--- src/rtl/aes_pkg.sv ---
// Shared types and constants for the AES round scheduler.
package aes_pkg;

  // Scheduler FSM states; the 3-bit encoding is fully populated.
  typedef enum logic [2:0] {
    IDLE    = 3'd0,
    KEY_CHG = 3'd1,
    LOAD    = 3'd2,
    PREADD  = 3'd3,
    ROUND   = 3'd4,
    FINAL   = 3'd5,
    WAITLAT = 3'd6,
    HOLD    = 3'd7
  } sched_state_t;

  localparam int AES_NR_128 = 10;
  localparam int AES_NR_192 = 12;
  localparam int AES_NR_256 = 14;

  // Width of the round-key index bus and of the round counter.
  localparam int RK_IDX_W = 4;

  // Width of the inter-request spacing counter (ROUND_LAT up to 8).
  localparam int WAIT_W = 4;

endpackage

--- src/rtl/aes_rk_index.sv ---
// Maps the logical round number to the key-schedule index; the inverse cipher
// walks the schedule backwards.
module aes_rk_index
  import aes_pkg::*;
#(
  parameter int NR = 10
) (
  input  logic [RK_IDX_W-1:0] round,
  input  logic                inv,
  output logic [RK_IDX_W-1:0] rk_idx
);

  localparam logic [RK_IDX_W-1:0] NR_L = RK_IDX_W'(NR);

  // Forward: index equals round. Inverse: index counts down from NR.
  always_comb begin
    rk_idx = inv ? (NR_L - round) : round;
  end

endmodule

--- src/rtl/flex_counter.sv ---
// Loadable down-counter that stops at zero; used as the round-key spacing timer.
module flex_counter #(
  parameter int W = 4
) (
  input  logic         clk,
  input  logic         rst,
  input  logic         load,
  input  logic [W-1:0] load_val,
  input  logic         dec,
  output logic [W-1:0] cnt
);

  logic [W-1:0] cnt_q, cnt_d;

  // Load wins over decrement; decrement holds at zero.
  always_comb begin
    cnt_d = cnt_q;
    if (load) begin
      cnt_d = load_val;
    end else if (dec && (cnt_q != '0)) begin
      cnt_d = cnt_q - W'(1);
    end
  end

  // Counter register, cleared asynchronously.
  always_ff @(posedge clk or posedge rst) begin
    if (rst) begin
      cnt_q <= '0;
    end else begin
      cnt_q <= cnt_d;
    end
  end

  assign cnt = cnt_q;

endmodule

--- src/rtl/aes_round_sched.sv ---
// AES round scheduler: sequences load, initial AddRoundKey, NR-1 full rounds,
// final round and result hand-off, and arbitrates key changes between blocks.
// Optional build macro AES_SCHED_PERF_EN adds stall_cnt / blk_cnt counters.
module aes_round_sched
  import aes_pkg::*;
#(
  parameter int NR        = 10,
  parameter int ROUND_LAT = 1
) (
  input  logic                clk,
  input  logic                rst,
  input  logic                blk_valid,
  output logic                blk_ready,
  input  logic                enc_dec,
  input  logic                key_chg_req,
  input  logic                key_chg_done,
  output logic                key_load,
  output logic                key_valid,
  output logic                rk_req,
  output logic [RK_IDX_W-1:0] rk_idx,
  input  logic                rk_ack,
  output logic                dp_load,
  output logic                dp_preadd,
  output logic                dp_round,
  output logic                dp_final,
  output logic                dp_inv,
  output logic                out_valid,
  input  logic                out_ready,
  output logic                busy
`ifdef AES_SCHED_PERF_EN
  ,
  output logic [31:0]         stall_cnt,
  output logic [31:0]         blk_cnt
`endif
);

  localparam logic [RK_IDX_W-1:0] NR_L        = RK_IDX_W'(NR);
  localparam logic [RK_IDX_W-1:0] NR_M1       = RK_IDX_W'(NR - 1);
  localparam logic [WAIT_W-1:0]   WAIT_RELOAD = WAIT_W'(ROUND_LAT - 1);

  sched_state_t        state_q, state_d;
  logic [RK_IDX_W-1:0] round_q, round_d;
  logic                key_valid_q, key_valid_d;
  logic                inv_q, inv_d;

  logic [WAIT_W-1:0]   wait_cnt;
  logic                in_rk_state;
  logic                rk_fire;
  logic [RK_IDX_W-1:0] rk_round;
  logic [RK_IDX_W-1:0] rk_idx_raw;

  // Spacing timer: reloaded on every accepted round key, requests wait for zero.
  flex_counter #(
    .W (WAIT_W)
  ) u_wait_cnt (
    .clk      (clk),
    .rst      (rst),
    .load     (rk_fire),
    .load_val (WAIT_RELOAD),
    .dec      (1'b1),
    .cnt      (wait_cnt)
  );

  aes_rk_index #(
    .NR (NR)
  ) u_rk_index (
    .round  (rk_round),
    .inv    (inv_q),
    .rk_idx (rk_idx_raw)
  );

  // Key-request handshake and datapath strobes; strobes land on the ack cycle.
  always_comb begin
    in_rk_state = (state_q == PREADD) || (state_q == ROUND) || (state_q == FINAL);
    rk_req      = in_rk_state && (wait_cnt == '0);
    rk_fire     = rk_req && rk_ack;

    // Pre-add uses logical round 0, final round uses logical round NR.
    case (state_q)
      PREADD:  rk_round = '0;
      ROUND:   rk_round = round_q;
      FINAL:   rk_round = NR_L;
      default: rk_round = '0;
    endcase

    rk_idx    = rk_req ? rk_idx_raw : '0;
    dp_preadd = rk_fire && (state_q == PREADD);
    dp_round  = rk_fire && (state_q == ROUND);
    dp_final  = rk_fire && (state_q == FINAL);

    // Key changes take priority over a waiting block.
    blk_ready = (state_q == IDLE) && !key_chg_req && blk_valid && key_valid_q;

    key_load  = (state_q == KEY_CHG);
    dp_load   = (state_q == LOAD);
    out_valid = (state_q == HOLD);
    busy      = (state_q != IDLE);
    key_valid = key_valid_q;
    dp_inv    = inv_q;
  end

  // Next-state, round counter, key-valid flag and cipher direction.
  always_comb begin
    state_d     = state_q;
    round_d     = round_q;
    key_valid_d = key_valid_q;
    inv_d       = inv_q;

    case (state_q)
      IDLE: begin
        if (key_chg_req) begin
          state_d = KEY_CHG;
        end else if (blk_valid && key_valid_q) begin
          inv_d   = enc_dec;
          round_d = '0;
          state_d = LOAD;
        end
      end
      KEY_CHG: begin
        if (key_chg_done) begin
          key_valid_d = 1'b1;
          state_d     = IDLE;
        end
      end
      LOAD: begin
        state_d = PREADD;
      end
      PREADD: begin
        if (rk_fire) begin
          round_d = RK_IDX_W'(1);
          state_d = (NR == 1) ? FINAL : ROUND;
        end
      end
      ROUND: begin
        if (rk_fire) begin
          if (round_q == NR_M1) begin
            state_d = FINAL;
          end else begin
            round_d = round_q + RK_IDX_W'(1);
          end
        end
      end
      FINAL: begin
        // The final ack cycle is the first of the ROUND_LAT drain cycles.
        if (rk_fire) begin
          state_d = (ROUND_LAT == 1) ? HOLD : WAITLAT;
        end
      end
      WAITLAT: begin
        if (wait_cnt <= WAIT_W'(1)) begin
          state_d = HOLD;
        end
      end
      HOLD: begin
        if (out_ready) begin
          round_d = '0;
          state_d = IDLE;
        end
      end
      default: begin
        round_d = '0;
        state_d = IDLE;
      end
    endcase
  end

  // Scheduler state registers; reset abandons any block and forgets the key.
  always_ff @(posedge clk or posedge rst) begin
    if (rst) begin
      state_q     <= IDLE;
      round_q     <= '0;
      key_valid_q <= 1'b0;
      inv_q       <= 1'b0;
    end else begin
      state_q     <= state_d;
      round_q     <= round_d;
      key_valid_q <= key_valid_d;
      inv_q       <= inv_d;
    end
  end

`ifdef AES_SCHED_PERF_EN
  logic [31:0] stall_cnt_q, stall_cnt_d;
  logic [31:0] blk_cnt_q, blk_cnt_d;

  // Saturating counters for key-bus stalls and delivered blocks.
  always_comb begin
    stall_cnt_d = stall_cnt_q;
    blk_cnt_d   = blk_cnt_q;
    if (rk_req && !rk_ack && (stall_cnt_q != '1)) begin
      stall_cnt_d = stall_cnt_q + 32'd1;
    end
    if (out_valid && out_ready && (blk_cnt_q != '1)) begin
      blk_cnt_d = blk_cnt_q + 32'd1;
    end
  end

  // Performance counter registers.
  always_ff @(posedge clk or posedge rst) begin
    if (rst) begin
      stall_cnt_q <= '0;
      blk_cnt_q   <= '0;
    end else begin
      stall_cnt_q <= stall_cnt_d;
      blk_cnt_q   <= blk_cnt_d;
    end
  end

  assign stall_cnt = stall_cnt_q;
  assign blk_cnt   = blk_cnt_q;
`endif

endmodule

--- config.mk ---
export PLATFORM = ihp-sg13g2
export DESIGN_NAME = aes_round_sched
export DESIGN_NICKNAME = d
export VERILOG_FILES = /design/src/rtl/aes_pkg.sv /design/src/rtl/aes_rk_index.sv /design/src/rtl/flex_counter.sv /design/src/rtl/aes_round_sched.sv
export SDC_FILE = /design/constraint.sdc
export NUM_CORES = 1
export LEC_CHECK = 0
export BUFFER_PORTS_ARGS = -buffer_cell sg13g2_buf_4
export CAP_MARGIN = 25
export CORE_AREA = 25 25 88 91
export CTS_BUF_LIST = sg13g2_buf_8
export DETAILED_ROUTE_END_ITERATION = 8
export DIE_AREA = 0 0 113 116
export PLACE_DENSITY = 0.74
export RECOVER_POWER = 100
export SLEW_MARGIN = 30
export SYNTH_ARGS = -nofsm -noshare
export SYNTH_HDL_FRONTEND = slang
export SYNTH_SLANG_ARGS = --single-unit
--- constraint.sdc ---
create_clock -name clk -period 1.6 [get_ports clk]
set_input_delay 0.24 -clock clk [delete_from_list [all_inputs] [get_ports clk]]
set_output_delay 0.24 -clock clk [all_outputs]
set_load 0.05 [all_outputs]
==> results.md <==
- Share of layout cells above drive strength 1: 13.2%
- Vias in the first global route: 936
- Final core occ: 48.1%
- Cells after synthesis: 118
- Unrepaired setup endpoints after global routing: no
- CTS Buffer Depth: 2
- Row count: 17
- Worst-path clk slew: 0.03 ns
- Cells on Worst Hold Path: 3
- PwrDens: 846 mW/mm2
- Crit end category: output port
- CP bufs+invs: 1
- Final Critical Period: 1.42 ns
- Simple-Gate Fraction of Synth Area: 36.3%
- FF+latch count, synth: 13
- Synth Warn #: 1
- Vias per inst: 6.53
- Dpl ws: 0.387 ns
- Top cells by area, synth: dfrbpq_1, nor2_1, o21ai_1
- Initial detailed-routing violation count: 104
- Hpwl dp: 2970 um
- Final worst-path cycle share: 88.9%
- Detail Route Antenna Nets: 0
- Netlist cell types: 28
- Nets: 153
- Mux contribution to synthesized area: 1.10%
- Max-fanout violation count: 0
- WS Path Type: reg2out
- Worst endpoint data arrival time: 1.18 ns
- Syn Std Cell Area: 0.00165 mm2
- Skew-Pair Late Insertion Delay: 0.13 ns
- Clk sinks: 13
- Static leakage: 140 nW
- Die ar.: 0.0131 mm2
- Worst Hold Launch: enc_dec
- Post-synthesis xor/xnor area fraction: 1.76%
- Complex-gate fraction of the synthesized area: 15.7%
- CP required: 1.36 ns
- Cts hold-fix bufs: 0
- Max-cap violations: 0
- R2r setup slk: 0.35 ns
- Endpoints failing hold: 0
- Antenna violations before repair: 0
- Starting density of the core: 41.1%
- Core outline area: 0.00401 mm2
- H-tree depth reported by CTS: 1
- Vias: 940
- Top cell type's share of synthesized area: 38.6%
- Worst path max stage delay: 0.29 ns
- Run status: finished clean
- Clock tree from TritonCTS: built
- Layout Area Growth over Synthesis: 16.9%
- Clock Skew: 0.00117 ns
- R2R depth: 5
- Post-synth net total: 126
- Largest net degree at the start of global routing: 9
- Setup TNS: 0 ns
- Antenna Cells: 0
- Setup ws final: 0.177 ns
- Post-CTS Setup Bufs: 0
- Final Max Tran Viols: 0
- DRT Pass-1 Iters: 4
- I/O pin cnt: 23
- CTS resizes: 0
- Max Clk Rate: 703 MHz
- Reg-to-Reg Start: state_q[2]
- Sequential area share after synthesis: 38.6%
- Slowest-stage cell, CP: nor2b_1
- Wire per inst: 24.8 um
- GRT Total Usage: 4.09%
- N_taps: 0
- Clk root buf: buf_8
- Setup violations, final: 0
- Mean Syn Cell Area: 14.0 um2
- GPL Wtd Cong: 0.495
- Max transition margin: 88.4%
- DRC Markers: 0
- First-pass GRT wire length: 5900 um
- Port Buffers: 22
- Hold Crit Class: in2reg
- Delay-heaviest family, CP: simple AND/OR/NAND/NOR gates
- Hold Path Sink: dp_inv
- Chip width: 113 um
- Main combinational cell family by area after synthesis: simple AND/OR/NAND/NOR gates
- Grt ovf: 0
- Cts bufs inserted: 3
- Worst Max-Slew Pin Slew: 0.290 ns
- CP Max Fanout: 8
- WL final: 3570 um
- Largest area contributor in the netlist: dfrbpq_1
- Max VDD drop: 6.55 mV
- Worst-path cell chain: nor2b_1 > and2_1 > and3_1 > buf_2
- Startpoint types: register
- Reg2reg end: round_q[0]
- Die Y: 116 um
[state kept, by name, summed over array words and instances (netlist names)]
name,flops
state_q,3
dp_inv,1
u_wait_cnt.cnt,4
key_valid,1
round_q,4
[synthesized netlist by cell type]
cell,count
buf_2,3
nand4_1,1
nor3_1,4
a21oi_1,6
nand2_1,10
and2_1,6
nor4_2,3
and3_2,2
or3_1,1
nand3_1,7
nor4_1,1
inv_1,9
and3_1,5
a21o_1,1
nand2_2,1
o21ai_1,12
buf_8,1
mux2_1,1
dfrbpq_1,13
or4_1,1
xnor2_1,2
a22oi_1,5
nor2b_2,1
or2_1,1
nor2b_1,3
nor2_1,15
a221oi_1,2
inv_2,1
[tightest hold or removal path: stages]
cell	delay, ns
buf_4	0.06
nand2_1	0.03
o21ai_1	0.04
[per-stage QoR]
stage                     instance area, um2  power [mW]  instances  hold slack (ns)
after floorplan                         1650        1.24        118            0.285
after global placement                  1950        1.48        140            0.285
after detailed placement                1950        1.49        140            0.300
after CTS                               2020        1.71        144            0.266
after global routing                    1930        1.74        144            0.267
final                                   1930        1.63        144            0.270
[routing by layer]
layer	share of wire, %	vias up	track usage (%)	wire length, um
Metal5	0	-	0	0
Metal4	2.2	0	0.0352	79
Metal3	45	19	6.44	1610
Metal2	53	441	10.2	1880
Metal1	-	480	-	-
[cells in the final DEF (no fill, tap or decap), types with 3 or more instances in the layout]
cell type / count
buf_8: 3
nor2b_1: 4
and2_1: 6
nand3_1: 7
o21ai_1: 12
a22oi_1: 5
a21oi_1: 6
nor3_1: 4
nor4_2: 3
nand2_1: 10
nor2_1: 15
dfrbpq_1: 13
buf_1: 15
buf_4: 8
and3_1: 6
inv_1: 10
[cell type report]
cell class              count  area [um2]
flip-flops and latches     13         637
fillers                   237        2080
repair buffers             26         258
clock buffers               3        70.8
clock inverters             1        5.44
inverters                  10        56.2
multi-input cells          91         902
[cells by family after synthesis]
family,Yosys count
AND/OR/NAND/NOR,62
AO/OA/AOI/OAI,26
buffers and inverters,14
flip-flops,13
XOR/XNOR,2
multiplexers,1
[where the power goes]
group / internal (mW) / total, mW / switching, mW
Combinational: 0.236 / 0.798 / 0.563
Clock: 0.140 / 0.216 / 0.0755
Sequential: 0.562 / 0.617 / 0.0556
[worst max path at each step]
stage / startpoint / endpoint / slack (ns) / cells past startpoint
floorplan: state_q[0] / state_q[0] / 0.26 / 6
global placement: u_wait_cnt.cnt[2] / dp_final / 0.42 / 4
detailed placement: u_wait_cnt.cnt[2] / rk_idx[1] / 0.39 / 4
CTS: u_wait_cnt.cnt[2] / rk_idx[1] / 0.23 / 4
global route: u_wait_cnt.cnt[2] / rk_idx[1] / 0.06 / 4
finish: state_q[2] / rk_idx[0] / 0.18 / 4
Power figures use the tool's default switching activity.
